File: src/rtl/mercury_pkg.sv
`default_nettype none
// ============================================================================
//  Module      : mercury_pkg
//  Description : Shared constants and types for the Mercury seven-segment
//                scanner: blank pattern, hex glyph table, digit image type.
//  Revision    : 1.0 - initial release
// ============================================================================
package mercury_pkg;

    // All segments dark (active-low A..G, A in bit 6)
    localparam logic [6:0] SEG_OFF = 7'h7F;

    // Hex glyphs, active-low, bit order A B C D E F G (A = MSB); index = nibble
    localparam logic [15:0][6:0] C_HEX_GLYPHS = {
        7'b0111000,   // F
        7'b0110000,   // E
        7'b1000010,   // d
        7'b0110001,   // C
        7'b1100000,   // b
        7'b0001000,   // A
        7'b0000100,   // 9
        7'b0000000,   // 8
        7'b0001111,   // 7
        7'b0100000,   // 6
        7'b0100100,   // 5
        7'b1001100,   // 4
        7'b0000110,   // 3
        7'b0010010,   // 2
        7'b1001111,   // 1
        7'b0000001    // 0
    };

    // One digit of a display image: segments (or hex nibble in [3:0]) plus dot
    typedef struct packed {
        logic [6:0] seg;
        logic       dot;
    } digit_img_t;

    localparam digit_img_t C_DIGIT_BLANK = '{seg: SEG_OFF, dot: 1'b1};

endpackage
`default_nettype wire

File: src/rtl/mercury_hex7.sv
`default_nettype none
// ============================================================================
//  Module      : mercury_hex7
//  Description : Combinational 4-bit to 7-segment (active-low) hex decoder.
//  Revision    : 1.0 - initial release
// ============================================================================
module mercury_hex7
    import mercury_pkg::*;
(
    input  logic [3:0] i_nibble,
    output logic [6:0] o_seg
);

    // Table lookup of the glyph for the nibble
    always_comb begin
        o_seg = C_HEX_GLYPHS[i_nibble];
    end

endmodule
`default_nettype wire

File: src/rtl/mercury_seg_scan.sv
`default_nettype none
// ============================================================================
//  Module      : mercury_seg_scan
//  Description : Multiplexed common-anode seven-segment scanner with a
//                double-buffered display image loaded by valid/ready.
//                Per-image raw or hex-decoded digits. Optional PWM
//                brightness when SEG_SCAN_PWM_EN is defined.
//  Revision    : 1.0 - initial release
// ============================================================================
module mercury_seg_scan
    import mercury_pkg::*;
#(
    parameter int NUM_DIGITS  = 4,
    parameter int REFRESH_DIV = 50000
) (
    input  logic                    app_clk,
    input  logic                    app_rst,
    input  logic                    enable,
    input  logic                    upd_valid,
    output logic                    upd_ready,
    input  logic                    upd_hex_mode,
    input  logic [7*NUM_DIGITS-1:0] upd_data,
    input  logic [NUM_DIGITS-1:0]   upd_dots,
    input  logic [3:0]              brightness,
    output logic [NUM_DIGITS-1:0]   an_out,
    output logic [6:0]              a_to_g_out,
    output logic                    dot_out,
    output logic                    frame_done
);

    localparam int IDX_W = (NUM_DIGITS > 1) ? $clog2(NUM_DIGITS) : 1;
    localparam int PRE_W = $clog2(REFRESH_DIV);
    localparam logic [PRE_W-1:0] C_PRE_LAST = PRE_W'(REFRESH_DIV - 1);
    localparam logic [IDX_W-1:0] C_IDX_LAST = IDX_W'(NUM_DIGITS - 1);

    // Scan state
    logic [PRE_W-1:0] r_presc_q, w_presc_d;
    logic [IDX_W-1:0] r_idx_q,   w_idx_d;

    // Active and pending display images
    digit_img_t [NUM_DIGITS-1:0] r_act_q,  w_act_d;
    digit_img_t [NUM_DIGITS-1:0] r_pend_q, w_pend_d;
    logic                        r_act_hex_q,  w_act_hex_d;
    logic                        r_pend_hex_q, w_pend_hex_d;
    // High while the pending buffer is empty
    logic                        r_upd_ready_q, w_upd_ready_d;

    // Registered outputs
    logic [NUM_DIGITS-1:0] r_an_q,    w_an_d;
    logic [6:0]            r_seg_q,   w_seg_d;
    logic                  r_dot_q,   w_dot_d;
    logic                  r_frame_q, w_frame_d;

    logic       w_presc_wrap;
    logic       w_idx_last;
    logic       w_frame;
    logic       w_accept;
    logic       w_pwm_on;
    digit_img_t w_cur;
    logic [6:0] w_hex_seg;
    logic [6:0] w_seg_sel;
    logic [NUM_DIGITS-1:0] w_an_sel;

`ifdef SEG_SCAN_PWM_EN
    logic [3:0] r_pwm_cnt_q, w_pwm_cnt_d;

    // Free-running duty counter; anode enabled while count <= brightness
    always_comb begin
        w_pwm_cnt_d = r_pwm_cnt_q + 4'd1;
        w_pwm_on    = (r_pwm_cnt_q <= brightness);
    end

    // Duty counter register
    always_ff @(posedge app_clk) begin
        if (app_rst) begin
            r_pwm_cnt_q <= 4'd0;
        end else begin
            r_pwm_cnt_q <= w_pwm_cnt_d;
        end
    end
`else
    // Brightness has no effect without PWM; anode is on the full slot
    logic w_unused_brightness;
    assign w_unused_brightness = ^brightness;
    assign w_pwm_on            = 1'b1;
`endif

    // Prescaler and digit index advance; index wrap marks the frame boundary
    always_comb begin
        w_presc_wrap = (r_presc_q == C_PRE_LAST);
        w_idx_last   = (r_idx_q == C_IDX_LAST);
        w_frame      = w_presc_wrap && w_idx_last;
        w_presc_d    = w_presc_wrap ? '0 : r_presc_q + 1'b1;
        w_idx_d      = r_idx_q;
        if (w_presc_wrap) begin
            w_idx_d = w_idx_last ? '0 : r_idx_q + 1'b1;
        end
        w_frame_d    = w_frame;
    end

    // Double buffer: accept into pending, promote to active at frame boundary.
    // An accept coinciding with a boundary lands in pending and waits a frame.
    always_comb begin
        w_act_d       = r_act_q;
        w_act_hex_d   = r_act_hex_q;
        w_pend_d      = r_pend_q;
        w_pend_hex_d  = r_pend_hex_q;
        w_upd_ready_d = r_upd_ready_q;
        w_accept      = upd_valid && r_upd_ready_q;

        if (w_frame && !r_upd_ready_q) begin
            w_act_d       = r_pend_q;
            w_act_hex_d   = r_pend_hex_q;
            w_upd_ready_d = 1'b1;
        end

        if (w_accept) begin
            for (int d = 0; d < NUM_DIGITS; d++) begin
                w_pend_d[d].seg = upd_data[7*d +: 7];
                w_pend_d[d].dot = upd_dots[d];
            end
            w_pend_hex_d  = upd_hex_mode;
            w_upd_ready_d = 1'b0;
        end
    end

    assign w_cur = r_act_q[r_idx_q];

    mercury_hex7 u_hex7 (
        .i_nibble (w_cur.seg[3:0]),
        .o_seg    (w_hex_seg)
    );

    // Output pattern for the selected digit, blanked when disabled
    always_comb begin
        w_seg_sel = r_act_hex_q ? w_hex_seg : w_cur.seg;
        w_an_sel  = ~(NUM_DIGITS'(1) << r_idx_q);
        w_an_d    = '1;
        w_seg_d   = SEG_OFF;
        w_dot_d   = 1'b1;
        if (enable) begin
            w_an_d  = w_pwm_on ? w_an_sel : '1;
            w_seg_d = w_seg_sel;
            w_dot_d = w_cur.dot;
        end
    end

    // State and output registers
    always_ff @(posedge app_clk) begin
        if (app_rst) begin
            r_presc_q     <= '0;
            r_idx_q       <= '0;
            r_act_q       <= {NUM_DIGITS{C_DIGIT_BLANK}};
            r_pend_q      <= {NUM_DIGITS{C_DIGIT_BLANK}};
            r_act_hex_q   <= 1'b0;
            r_pend_hex_q  <= 1'b0;
            r_upd_ready_q <= 1'b1;
            r_an_q        <= '1;
            r_seg_q       <= SEG_OFF;
            r_dot_q       <= 1'b1;
            r_frame_q     <= 1'b0;
        end else begin
            r_presc_q     <= w_presc_d;
            r_idx_q       <= w_idx_d;
            r_act_q       <= w_act_d;
            r_pend_q      <= w_pend_d;
            r_act_hex_q   <= w_act_hex_d;
            r_pend_hex_q  <= w_pend_hex_d;
            r_upd_ready_q <= w_upd_ready_d;
            r_an_q        <= w_an_d;
            r_seg_q       <= w_seg_d;
            r_dot_q       <= w_dot_d;
            r_frame_q     <= w_frame_d;
        end
    end

    assign upd_ready  = r_upd_ready_q;
    assign an_out     = r_an_q;
    assign a_to_g_out = r_seg_q;
    assign dot_out    = r_dot_q;
    assign frame_done = r_frame_q;

endmodule
`default_nettype wire

File: config.mk
export PLATFORM = ihp-sg13g2
export DESIGN_NAME = mercury_seg_scan
export DESIGN_NICKNAME = d
export VERILOG_FILES = /design/src/rtl/mercury_pkg.sv /design/src/rtl/mercury_hex7.sv /design/src/rtl/mercury_seg_scan.sv
export SDC_FILE = /design/constraint.sdc
export NUM_CORES = 1
export LEC_CHECK = 0
export BUFFER_PORTS_ARGS = -buffer_cell sg13g2_buf_2
export CORE_MARGIN = 17
export CORE_UTILIZATION = 40
export CTS_CLUSTER_SIZE = 4
export DETAILED_ROUTE_END_ITERATION = 10
export GPL_ROUTABILITY_DRIVEN = 0
export HOLD_SLACK_MARGIN = 0.08
export PLACE_DENSITY = 0.63
export SLEW_MARGIN = 25
export SYNTH_ARGS = -nofsm -noshare
export SYNTH_HDL_FRONTEND = slang
export SYNTH_SLANG_ARGS = --single-unit
File: constraint.sdc
create_clock -name app_clk -period 1.4 [get_ports app_clk]
set_input_delay 0.07 -clock app_clk [delete_from_list [all_inputs] [get_ports app_clk]]
set_output_delay 0.07 -clock app_clk [all_outputs]
set_load 0.05 [all_outputs]
== After elaboration in Yosys (flattened, before gate mapping) ==
Memories as Yosys holds them, arrays and structs flattened.
Index checks and enable logic that the tools add are counted.
Operators by class
  add/sub/neg operators: 2
  muxes and demuxes: 7
  magnitude comparators: 2
  equal/unequal tests: 2
  shifts and indexed selects: 1
  divide/modulo/power cells: 0
  bitwise gates (word level): 2
  reduce and logical (&&, ||, !) cells: 7
  multipliers: 0
Operator list (count)
  adder 16 x 1 -> 16 bit (second input constant): 1
  binary-select mux 8 bit (select 2 bit): 1
  == test 16 bit (second input constant): 1
  two-way mux 7 bit: 2
  two-way mux 8 bit: 1
  less-than comparator 4 x 5 -> 1 bit (second input constant): 1
  NOT 4 bit: 1
  OR reduction 2 bit: 2
  << shifter 1 x 2 -> 4 bit (first input constant): 1
  logical AND 1 bit: 3
  less-than comparator 2 x 3 -> 1 bit (second input constant): 1
  adder 2 x 1 -> 2 bit (second input constant): 1
  == test 2 bit (second input constant): 1
  two-way mux 1 bit: 2
  two-way mux 2 bit: 1
  nonzero test 2 bit: 1
  logical NOT 1 bit: 1
  NOT 1 bit: 1
Storage, ports and cells
  register bits: 98
  memories kept: 1
  memory bits (writable): 0
  ROM bits: 112
  output and inout bits: 14
  logic and storage cells: 49
  bits in latches: 0
  bits of input ports: 41
Memories
  (no name shown): words 16, width 7, read ports 1, clocked after memory_dff 0, wr ports 0, RTL line mercury_hex7.sv:16  | o_seg = C_HEX_GLYPHS[i_nibble];

== Longest topological paths before layout ==
Gate-level depths: netlist (run 1).
  word-level depth: 5
  mapped depth: 8
  gate-level depth less buffers: 5

== Cells and area by module ==
From an unflattened synthesis (run 1), not the netlist that was laid out.
Second synthesis, totals
  cells, all modules: 492
  area total of the unflattened synthesis: 9289.6 µm²
Modules (own cells, without submodules)
  mercury_seg_scan: seq. area each 4800.9 µm², cells an instance 455, area each 8843.4 µm², instances 1
  mercury_hex7: seq. area each 0.0 µm², cells an instance 37, area each 446.2 µm², instances 1

== Least setup slack after synthesis (run 1) ==
No wires, ideal clock.
  kind: register -> register
  from: reg r_presc_q[0]
  to: reg r_act_hex_q
  setup time: 0.125 ns
  required time: 1.275 ns
  clock period less this slack: 1.217 ns
  buffers on the path: 3
  arrival time: 1.093 ns
  path slack: 0.183 ns
  cell stages (with the launch flop): 9
  cells stage by stage: dfrbpq_1 > nand4_1 > buf_4 > nor4_2 > nand3_1 > buf_4 > buf_16 > mux2_1 > nor2b_1
Between the ends
  longest elaborated chain between the ends: 3
RTL lines
  start, declared: RTL line mercury_seg_scan.sv:37  | logic [PRE_W-1:0] r_presc_q, w_presc_d;
  start signal, assigned: RTL line mercury_seg_scan.sv:163  | r_presc_q <= w_presc_d;
  == test 16 bit: RTL line mercury_seg_scan.sv:90  | w_presc_wrap = (r_presc_q == C_PRE_LAST);
  logical AND 1 bit: RTL line mercury_seg_scan.sv:92  | w_frame = w_presc_wrap && w_idx_last;
  logical AND 1 bit: RTL line mercury_seg_scan.sv:111  | if (w_frame && !r_upd_ready_q) begin
  end signal, assigned: RTL line mercury_seg_scan.sv:167  | r_act_hex_q <= w_act_hex_d;
  end, declared: RTL line mercury_seg_scan.sv:43  | logic r_act_hex_q, w_act_hex_d;
Every way passes these cells.
A chain may end at the register's enable or synchronous reset.

== Worst setup path after layout (run 1) ==
  from: reg r_presc_q[14]
  to: reg r_act_q[12] in the netlist's numbering
Between the ends
  longest elaborated chain between the ends: 3
RTL lines
  == test 16 bit: RTL line mercury_seg_scan.sv:90
  logical AND 1 bit: RTL line mercury_seg_scan.sv:92
  logical AND 1 bit: RTL line mercury_seg_scan.sv:111
  end signal, assigned: RTL line mercury_seg_scan.sv:153  | r_act_q <= {NUM_DIGITS{C_DIGIT_BLANK}};
  end signal, assigned: RTL line mercury_seg_scan.sv:165  | r_act_q <= w_act_d;
  end, declared: RTL line mercury_seg_scan.sv:41  | digit_img_t [NUM_DIGITS-1:0] r_act_q, w_act_d;
Every way passes these cells.

==> run metrics, run 1 <==
number of global-route vias before repair=3348; area post-placement=9660 um^2; Data arrival, critical path=1.45 ns; worst slew pin tran=0.298 ns; fin worst setup slack=0.128 ns; Boundary Pins=55; sinks on the clock net=98; net count of the finished layout=656; start point of the critical path=r_presc_q[14]; well tap count=0; maximum level of the CTS H-tree=4; initial standard-cell utilization of the core=40.7%; Clock Skews=0.00705 ns; Final period util=90.8%; result of the run=complete, but fails checks; worst skew pair latency=0.29 ns; Final Hold Vio Count=0; number of buffers inserted by port buffering=50; worst-case reg-to-reg path depth=7; setup tns final=0 ns; number of warnings reported in the yosys synthesis log=1; mean area per synthesized cell=21.2 um^2; GRT Residual Overflow=0; worst vdd rail ir drop=4240 uV; average wire length per cell after detail routing=20.5 um; number of clock buffers inserted by TritonCTS=17; max-fanout violation count=1; detailed placer's ending HPWL=9.78 mm; startpoint of the worst-slack reg-to-reg timing path=r_presc_q[14]; drt first-iter violations=140; routed vias/inst=4.85; GRT Overall Usage=5.69%; destination of the worst register-to-register timing path=r_act_q[12]; Die H=180 um; flip-flop and latch count after synthesis=98; CTS max path bufs=2; area taken by multi-input logic gates=3300 um^2; areal power density over the cells=583 nW/um^2; final critical path time including I/O delays and setup=1.27 ns; width of the chip=180 um; Pleak=691 nW; Clock transition at path regs=0.03 ns; maximum number of pins on one net before global-route repair=17; root buf cell=buf_8; internal reg-to-reg setup slack=0.13 ns; critical path endpoint category=flop; sink of the worst hold path=r_pend_hex_q; total power consumption of the routed design=6.48 mW; clock tree from TritonCTS=done; iteration count of the initial detailed-routing pass=4; Filler Cell Count=1126; Metal2 WL=7.50 mm; type of origin of the critical path=flop; crit-path max FO=8; Hold Crit Depth=2; antenna-violating nets left=0; number of antenna violations at the first check in global routing=0; achievable frequency=0.786 GHz; Req. time, crit path=1.57 ns; worst slew margin relative to its limit=88.1%; row count=38; total die area=32300 um^2; worst slack, placed=0.0623 ns; DRT Wirelength=12.9 mm; Unique masters post-synth=28; Gate Count Post-Synth=401; via count=3039; DRC=0; RSZ-0062 raised after global routing=false; Seq/Total Area, Yosys=56.5%; Floorplan Core Area=20900 um^2; max-cap viol count=0; ANT cells=0; area of the mapped netlist=8500 um^2; final instance area=11100 um^2; start point of the worst hold path=r_pend_hex_q; final setup fails=0; Final Max Slew Viols=0; Sequential cell area=4800 um^2; worst hold slack=0.309 ns; amount of wire on Metal4 after detailed routing=88 um; Crit Path Class=flop to flop; violations in the final reports=max-fanout violations; Metal3 Routed Length=5.26 mm; area growth from synthesis to final layout=30.8%; first-pass GRT wire length=21.1 mm; fraction of layout instances using a drive strength above 1=13.2%; class of the worst hold path=flop to flop
## through the flow
step	instances	util (%)
after floorplan	498	-
after global placement	558	46.2
after detailed placement	558	46.2
after CTS	626	53.1
after global routing	627	53.2
final	627	53.2
## worst max-delay path by stage
stage / end / slack [ns] / cells after the start
2_1_floorplan: r_act_hex_q / 0.18 / 8
3_3_place_gp: r_act_q[16] / 0.09 / 7
3_5_place_dp: r_act_q[0] / 0.06 / 7
4_1_cts: r_presc_q[15] / 0.05 / 6
5_1_grt: a_to_g_out[5] / 0.007 / 7
6_report: r_act_q[12] / 0.13 / 7
## cell families after synthesis
kind of cell | share of synthesized area (%)
simple gates | 16.2
flops | 56.5
mux | 17.5
buf+inv | 4.78
compound gates | 2.07
xor+xnor | 2.90
other cells | 0.0854
## timing repair
action | in CTS | in global routing
hold endpoints to repair | 38 | 0
endpoints found under the setup margin | 0 | 38
setup buffers | 0 | 1
hold buffers | 37 | 0
resized for setup | 0 | 4
## placed cells by master, fill, tap and decap left out, types with 6 or more instances in the layout
cell type      count
inv_1             21
mux4_1             8
or2_1             70
buf_4              6
tiehi             98
nand3_1           12
nor2_1            29
dfrbpq_1          98
a21oi_1           10
mux2_1            65
o21ai_1            7
buf_2             54
buf_16            16
nor3_1             8
xor2_1             8
nand2_1           17
buf_1             27
dlygate4sd3_1     37
xnor2_1            9
## synthesized netlist by cell type, drive strengths merged
master	n	share of area, %
a21oi	10	1.1
a22oi	2	0.26
and2	3	0.32
and3	1	0.15
buf	29	4.3
dfrbpq	98	56
inv	7	0.45
mux2	65	14
mux4	8	3.6
nand2	17	1.5
nand2b	5	0.53
nand3	12	1.3
nand3b	1	0.15
nand4	3	0.38
nor2	29	2.5
nor2b	5	0.53
nor3	8	0.85
nor4	3	0.64
o21ai	7	0.75
or2	70	7.5
tiehi	1	0.085
xnor2	9	1.5
xor2	8	1.4
## metal layers
| metal | up-vias | global-route usage, % | part of all wire, % |
|---|---|---|---|
| Metal5 | - | 0 | 0 |
| Metal4 | 0 | 0 | 0.68 |
| Metal3 | 17 | 8.65 | 41 |
| Metal2 | 1245 | 14.8 | 58 |
| Metal1 | 1777 | - | - |
## report_power, final
group          total [mW]  switching (mW)  internal (mW)
Sequential           3.61          0.0271           3.59
Combinational       0.289           0.114          0.175
Clock                2.58           0.841           1.74
## cell type report
cell class	count	share of cell area [%]
Clock buffer	17	6.74
Tie cell	98	6.39
Multi-Input combinational cell	266	29.7
Timing Repair Buffer	127	13.0
Inverter	7	0.343
Clock inverter	14	0.685
Sequential cell	98	43.2
## state kept, by name, summed over array words and instances (netlist names)
name	cells
r_presc_q	16
an_out	4
r_act_q	32
r_pend_hex_q	1
upd_ready	1
dot_out	1
r_act_hex_q	1
a_to_g_out	7
r_idx_q	2
r_pend_q	32
frame_done	1
## critical path, stage by stage, from the launching register on
cell and delay [ns]:
dfrbpq_1 0.21, nand2_1 0.10, nor4_2 0.22, nand3_1 0.13, buf_4 0.13, buf_2 0.13
mux2_1 0.13, or2_1 0.10
No activity file was read; power rests on OpenSTA's default activity.
==> inputs of run 2 (changes only) <==
==> constraint.sdc (replaced) <==
create_clock -name app_clk -period 1.4 [get_ports app_clk]
set_input_delay 0.28 -clock app_clk [delete_from_list [all_inputs] [get_ports app_clk]]
set_output_delay 0.28 -clock app_clk [all_outputs]
set_load 0.05 [all_outputs]
==> run 2 against run 1 <==
Compared with the run above:
- the flow still finishes with violations (max-fanout violations)
- routed wire length decreased by 0.26%
- non-clock buffer count decreased by 36
- clock power about the same
- core utilization decreased by 3.0 points
- total power decreased by 1.0%
- combinational power decreased by 24%
- sequential share of layout area increased by 2.6 points
- sequential power about the same
- die area unchanged
- critical path type unchanged
- critical endpoint unchanged
==> run metrics, run 2 (same netlist as run 1, synthesis figures left out) <==
Data arrival, critical path=1.45 ns (about the same); start point of the worst hold path=upd_hex_mode (was r_pend_hex_q); final critical path time including I/O delays and setup=1.27 ns (about the same); final setup fails=0 (unchanged); GRT Overall Usage=5.77% (was 5.69%); number of buffers inserted by port buffering=50 (unchanged); areal power density over the cells=612 nW/um^2 (was 583 nW/um^2); area post-placement=9630 um^2 (was 9660 um^2); drt first-iter violations=158 (was 140); achievable frequency=0.786 GHz (about the same); leading cell type in the layout, fill and taps excluded=tiehi; Floorplan Core Area=20900 um^2 (unchanged); setup tns final=0 ns (unchanged); max-fanout violation count=1 (unchanged); class of the worst hold path=input port to flop (was flop to flop); Hold Crit Depth=3 (was 2); total die area=32300 um^2 (unchanged); max-cap viol count=0 (unchanged); RSZ-0062 raised after global routing=false (unchanged); number of clock buffers inserted by TritonCTS=17 (unchanged); Req. time, crit path=1.58 ns (was 1.57 ns); well tap count=0 (unchanged); final instance area=10500 um^2 (was 11100 um^2); list of cells traversed by the critical path=nand2_1, nor4_2, nand3_1, buf_4, buf_2, mux2_1, or2_1 (unchanged); result of the run=complete, but fails checks (unchanged); registers with the most flip-flops=r_act_q x32, r_pend_q x32, r_presc_q x16 (unchanged); row count=38 (unchanged); Die H=180 um (unchanged); number of antenna violations at the first check in global routing=0 (unchanged); DRT Wirelength=12.8 mm (was 12.9 mm); width of the chip=180 um (unchanged); Critical Path Max Stage Delay=0.22 ns (about the same); GRT Residual Overflow=0 (unchanged); CP Depth=7 (unchanged); worst vdd rail ir drop=25400 uV (was 4240 uV); first-pass GRT wire length=20.6 mm (was 21.1 mm); Final period util=90.9% (was 90.8%); destination of the worst register-to-register timing path=r_act_q[12] (unchanged); Clock Skews=0.00795 ns (was 0.00705 ns); maximum level of the CTS H-tree=4 (unchanged); number of buffers added for setup after CTS=0 (unchanged); number of buffer and inverter stages on the critical path=2 (unchanged); Crit Path Class=flop to flop (unchanged); fraction of layout instances using a drive strength above 1=14.4% (was 13.2%); DRC=0 (unchanged); worst-case reg-to-reg path depth=7 (unchanged); Pleak=712 nW (was 691 nW); leading cell types in the layout, fill and taps excluded=tiehi, dfrbpq_1, or2_1 (was dfrbpq_1, tiehi, or2_1); detailed placer's ending HPWL=10.0 mm (was 9.78 mm); worst skew pair latency=0.30 ns (was 0.29 ns); number of global-route vias before repair=3169 (was 3348); root buf cell=buf_8 (unchanged); via count=2879 (was 3039); worst slack, placed=0.0430 ns (was 0.0623 ns); Filler Cell Count=1183 (was 1126); type of origin of the critical path=flop (unchanged); critical path endpoint category=flop (unchanged); average wire length per cell after detail routing=21.7 um (was 20.5 um); CTS max path bufs=2 (unchanged); crit-path max FO=8 (unchanged); Final Max Slew Viols=0 (unchanged); worst slew pin tran=0.237 ns (was 0.298 ns); highest-delay cell along the critical path=nor4_2 (unchanged); ANT cells=0 (unchanged); sink of the worst hold path=r_pend_hex_q (unchanged); Boundary Pins=55 (unchanged); antenna-violating nets left=0 (unchanged); maximum number of pins on one net before global-route repair=17 (unchanged); net count of the finished layout=620 (was 656); Largest delay share family, worst path=simple AND/OR/NAND/NOR gates (unchanged); Clock transition at path regs=0.03 ns (about the same); clock tree from TritonCTS=done (unchanged); iteration count of the initial detailed-routing pass=4 (unchanged); area growth from synthesis to final layout=23.4% (was 30.8%); violations in the final reports=max-fanout violations (unchanged); worst slew margin relative to its limit=90.5% (was 88.1%); sinks on the clock net=98 (unchanged); internal reg-to-reg setup slack=0.13 ns (about the same); initial standard-cell utilization of the core=40.7% (unchanged); total power consumption of the routed design=6.42 mW (was 6.48 mW); Final Hold Vio Count=0 (unchanged); fin worst setup slack=0.127 ns (was 0.128 ns); routed vias/inst=4.87 (was 4.85); startpoint of the worst-slack reg-to-reg timing path=r_presc_q[8] (was r_presc_q[14])
-- run 2: area by class of cell --
class	count	area, um^2	share of cell area, %
Clock buffer	17	749	7.14
Inverter	7	38.1	0.363
Timing Repair Buffer	91	811	7.73
Clock inverter	14	76.2	0.727
Tie cell	98	711	6.78
Sequential cell	98	4800	45.8
Multi-Input combinational cell	266	3300	31.5
-- run 2: metal layers --
| layer | global-route usage (%) | wire, um | vias up |
|---|---|---|---|
| Metal5 | 0 | 0 | - |
| Metal4 | 0 | 74 | 0 |
| Metal3 | 8.53 | 5130 | 17 |
| Metal2 | 15.3 | 7610 | 1162 |
| Metal1 | - | - | 1700 |
-- run 2: how the worst max path moves through the flow --
stage / slack [ns] / to / startpoint
after CTS: 0.04 / r_act_q[24] / r_presc_q[0]
after global routing: 0.01 / r_act_q[19] / r_presc_q[1]
after floorplan: 0.18 / r_act_hex_q / r_presc_q[0]
after global placement: 0.08 / r_act_q[31] / r_presc_q[0]
final: 0.13 / r_act_q[12] / r_presc_q[8]
after detailed placement: 0.04 / r_presc_q[15] / r_presc_q[0]
-- run 2: repair_timing --
action | 4_1_cts | 5_1_grt
hold buffers | 0 | 0
setup endpoints to repair | 0 | 38
resized for setup | 0 | 7
-- run 2: where the power goes --
part / switching [mW] / internal (mW)
clock: 0.841 / 1.74
sequential: 0.0278 / 3.59
combinational: 0.106 / 0.115
-- run 2: worst register-to-register path: stages, from the launching register on --
cell and delay [ns]:
dfrbpq_1 0.21, nand2_1 0.13, nor4_2 0.22, nand3_1 0.12
buf_4 0.12, buf_2 0.11, mux2_1 0.14, or2_1 0.11
-- run 2: through the flow --
| step | util (%) | instances | hold slack (ns) |
|---|---|---|---|
| 4_1_cts | 50.1 | 591 | 0.153 |
| 5_1_grt | 50.2 | 591 | 0.140 |
| 6_report | 50.2 | 591 | 0.170 |
| 3_3_place_gp | 46.1 | 560 | 0.302 |
| 2_1_floorplan | - | 498 | 0.277 |
| 3_5_place_dp | 46.1 | 560 | 0.315 |
==> inputs of run 3 (changes only) <==
--- a/config.mk
+++ b/config.mk
@@ -8,11 +8,11 @@
 export BUFFER_PORTS_ARGS = -buffer_cell sg13g2_buf_2
 export CORE_MARGIN = 17
 export CORE_UTILIZATION = 40
+export CTS_CLUSTER_DIAMETER = 30
 export CTS_CLUSTER_SIZE = 4
 export DETAILED_ROUTE_END_ITERATION = 10
 export GPL_ROUTABILITY_DRIVEN = 0
 export HOLD_SLACK_MARGIN = 0.08
-export PLACE_DENSITY = 0.63
 export SLEW_MARGIN = 25
 export SYNTH_ARGS = -nofsm -noshare
 export SYNTH_HDL_FRONTEND = slang
==> run 3 against run 2 <==
Compared with the run above:
- the run still ends with max-fanout violations unresolved
- register-to-register slack worse by 0.03 ns
- sequential power barely moved
- clock-buffer cell count did not move
==> run metrics, run 3 (same netlist as run 1, synthesis figures left out) <==
result of the run=complete, but fails checks (unchanged); uppermost metal layer occupied by signal nets=Metal4 (unchanged); Final Hold Vio Count=0 (unchanged); maximum level of the CTS H-tree=4 (unchanged); Clock transition at path regs=0.03 ns (about the same); CTS max path bufs=2 (unchanged); max-fanout violation count=1 (unchanged); initial standard-cell utilization of the core=40.7% (unchanged); DRT Wirelength=12.9 mm (was 12.8 mm); number of global-route vias before repair=3308 (was 3169); Filler Cell Count=1177 (was 1183); iteration count of the initial detailed-routing pass=4 (unchanged); highest-delay cell along the critical path=dfrbpq_1 (was nor4_2); Hold Crit Depth=3 (unchanged); crit-path max FO=8 (unchanged); Final Max Slew Viols=0 (unchanged); Metal3 Routed Length=5.33 mm (was 5.13 mm); row count=38 (unchanged); maximum number of pins on one net before global-route repair=17 (unchanged); startpoint of the worst-slack reg-to-reg timing path=r_presc_q[2] (was r_presc_q[8]); Pleak=715 nW (was 712 nW); total power consumption of the routed design=6.42 mW (about the same); list of cells traversed by the critical path=nand4_1, nor4_2, nand3_1, buf_4, buf_2, mux2_1, or2_1 (was nand2_1, nor4_2, nand3_1, buf_4, buf_2, mux2_1, or2_1); DRC=0 (unchanged); first-pass GRT wire length=21.0 mm (was 20.6 mm); worst slew margin relative to its limit=90.8% (was 90.5%); worst skew pair latency=0.30 ns (about the same); area post-placement=9630 um^2 (about the same); leading cell types in the layout, fill and taps excluded=tiehi, dfrbpq_1, or2_1 (unchanged); ANT cells=0 (unchanged); leading cell type in the layout, fill and taps excluded=tiehi (unchanged); final instance area=10500 um^2 (about the same); number of antenna violations at the first check in global routing=0 (unchanged); average wire length per cell after detail routing=21.7 um (about the same); GRT Overall Usage=5.78% (was 5.77%); drt first-iter violations=142 (was 158); clock tree from TritonCTS=done (unchanged); Final period util=92.8% (was 90.9%); registers with the most flip-flops=r_act_q x32, r_pend_q x32, r_presc_q x16 (unchanged); via count=2937 (was 2879); detailed placer's ending HPWL=10.2 mm (was 10.0 mm); total die area=32300 um^2 (unchanged); area growth from synthesis to final layout=23.3% (was 23.4%); antenna-violating nets left=0 (unchanged); areal power density over the cells=612 nW/um^2 (about the same); Crit Path Class=flop to flop (unchanged); Critical Path Max Stage Delay=0.20 ns (was 0.22 ns); Metal2 WL=7.36 mm (was 7.61 mm); Floorplan Core Area=20900 um^2 (unchanged); Clock Skews=0.0106 ns (was 0.00795 ns); well tap count=0 (unchanged); net count of the finished layout=621 (was 620); Boundary Pins=55 (unchanged); achievable frequency=0.770 GHz (was 0.786 GHz); class of the worst hold path=input port to flop (unchanged); worst setup path endpoint=r_act_q[7] (was r_act_q[12]); worst slew pin tran=0.231 ns (was 0.237 ns); root buf cell=buf_8 (unchanged); number of hold buffers added after CTS=0 (unchanged); GRT Residual Overflow=0 (unchanged); worst vdd rail ir drop=5940 uV (was 25400 uV); final critical path time including I/O delays and setup=1.30 ns (was 1.27 ns); start point of the critical path=r_presc_q[2] (was r_presc_q[8]); routed vias/inst=4.96 (was 4.87); critical path endpoint category=flop (unchanged); max-cap viol count=0 (unchanged); sinks on the clock net=98 (unchanged); number of clock buffers inserted by TritonCTS=17 (unchanged); width of the chip=180 um (unchanged); Data arrival, critical path=1.48 ns (was 1.45 ns); RSZ-0062 raised after global routing=false (unchanged); setup tns final=0 ns (unchanged); final setup fails=0 (unchanged); worst-case reg-to-reg path depth=7 (unchanged); destination of the worst register-to-register timing path=r_act_q[7] (was r_act_q[12]); Die H=180 um (unchanged); internal reg-to-reg setup slack=0.10 ns (was 0.13 ns); type of origin of the critical path=flop (unchanged); amount of wire on Metal4 after detailed routing=178 um (was 74 um); number of buffers inserted by port buffering=50 (unchanged); fraction of layout instances using a drive strength above 1=13.3% (was 14.4%); Req. time, crit path=1.58 ns (about the same); violations in the final reports=max-fanout violations (unchanged)
[run 3: cell count changes in the layout (fill, tap and decap cells not counted), sizes merged]
cell  previous run  this run
buf            108       109
[run 3: layout make-up]
class                           count  area (um^2)  share of cell area, %
Clock inverter                     14         76.2                  0.727
Clock buffer                       17          749                   7.15
Inverter                            7         38.1                  0.363
Timing Repair Buffer               92          809                   7.72
Tie cell                           98          711                   6.78
Sequential cell                    98         4800                   45.8
Multi-Input combinational cell    266         3300                   31.5
[run 3: how the worst min path moves through the flow]
stage,startpoint,endpoint
5_1_grt,upd_hex_mode,r_pend_hex_q
6_report,upd_hex_mode,r_pend_hex_q
4_1_cts,upd_hex_mode,r_pend_hex_q
3_5_place_dp,r_pend_hex_q,r_pend_hex_q
3_3_place_gp,r_pend_hex_q,r_pend_hex_q
2_1_floorplan,r_pend_hex_q,r_pend_hex_q
[run 3: critical path: cells and delay by family (launching register included)]
kind / cells / cell delay (ns)
AND/OR/NAND/NOR: 4 / 0.59
multiplexers: 1 / 0.15
buffers and inverters: 2 / 0.25
flip-flops: 1 / 0.20
[run 3: layer usage]
| metal | GRT usage, % | up-vias |
|---|---|---|
| Metal3 | 9.01 | 26 |
| Metal1 | - | 1706 |
| Metal4 | 0 | 0 |
| Metal5 | 0 | - |
| Metal2 | 14.7 | 1205 |
[run 3: power by group]
group | internal [mW] | switching, mW
registers | 3.59 | 0.0264
clock network | 1.74 | 0.841
logic | 0.115 | 0.106
[run 3: timing repair]
item                                    CTS  global route
gates resized for setup                   0             4
hold endpoints to repair                  0             0
endpoints found under the setup margin    0            33
setup buffers                             0             1
[run 3: through the flow]
| step | utilization [%] | cells | setup slack, ns | hold slack, ns |
|---|---|---|---|---|
| 5_1_grt | 50.2 | 592 | 0.00894 | 0.172 |
| 3_5_place_dp | 46.1 | 560 | 0.0455 | 0.298 |
| 2_1_floorplan | - | 498 | 0.183 | 0.277 |
| 3_3_place_gp | 46.1 | 560 | 0.0627 | 0.294 |
| 6_report | 50.2 | 592 | 0.101 | 0.177 |
| 4_1_cts | 50.1 | 591 | 0.0359 | 0.162 |
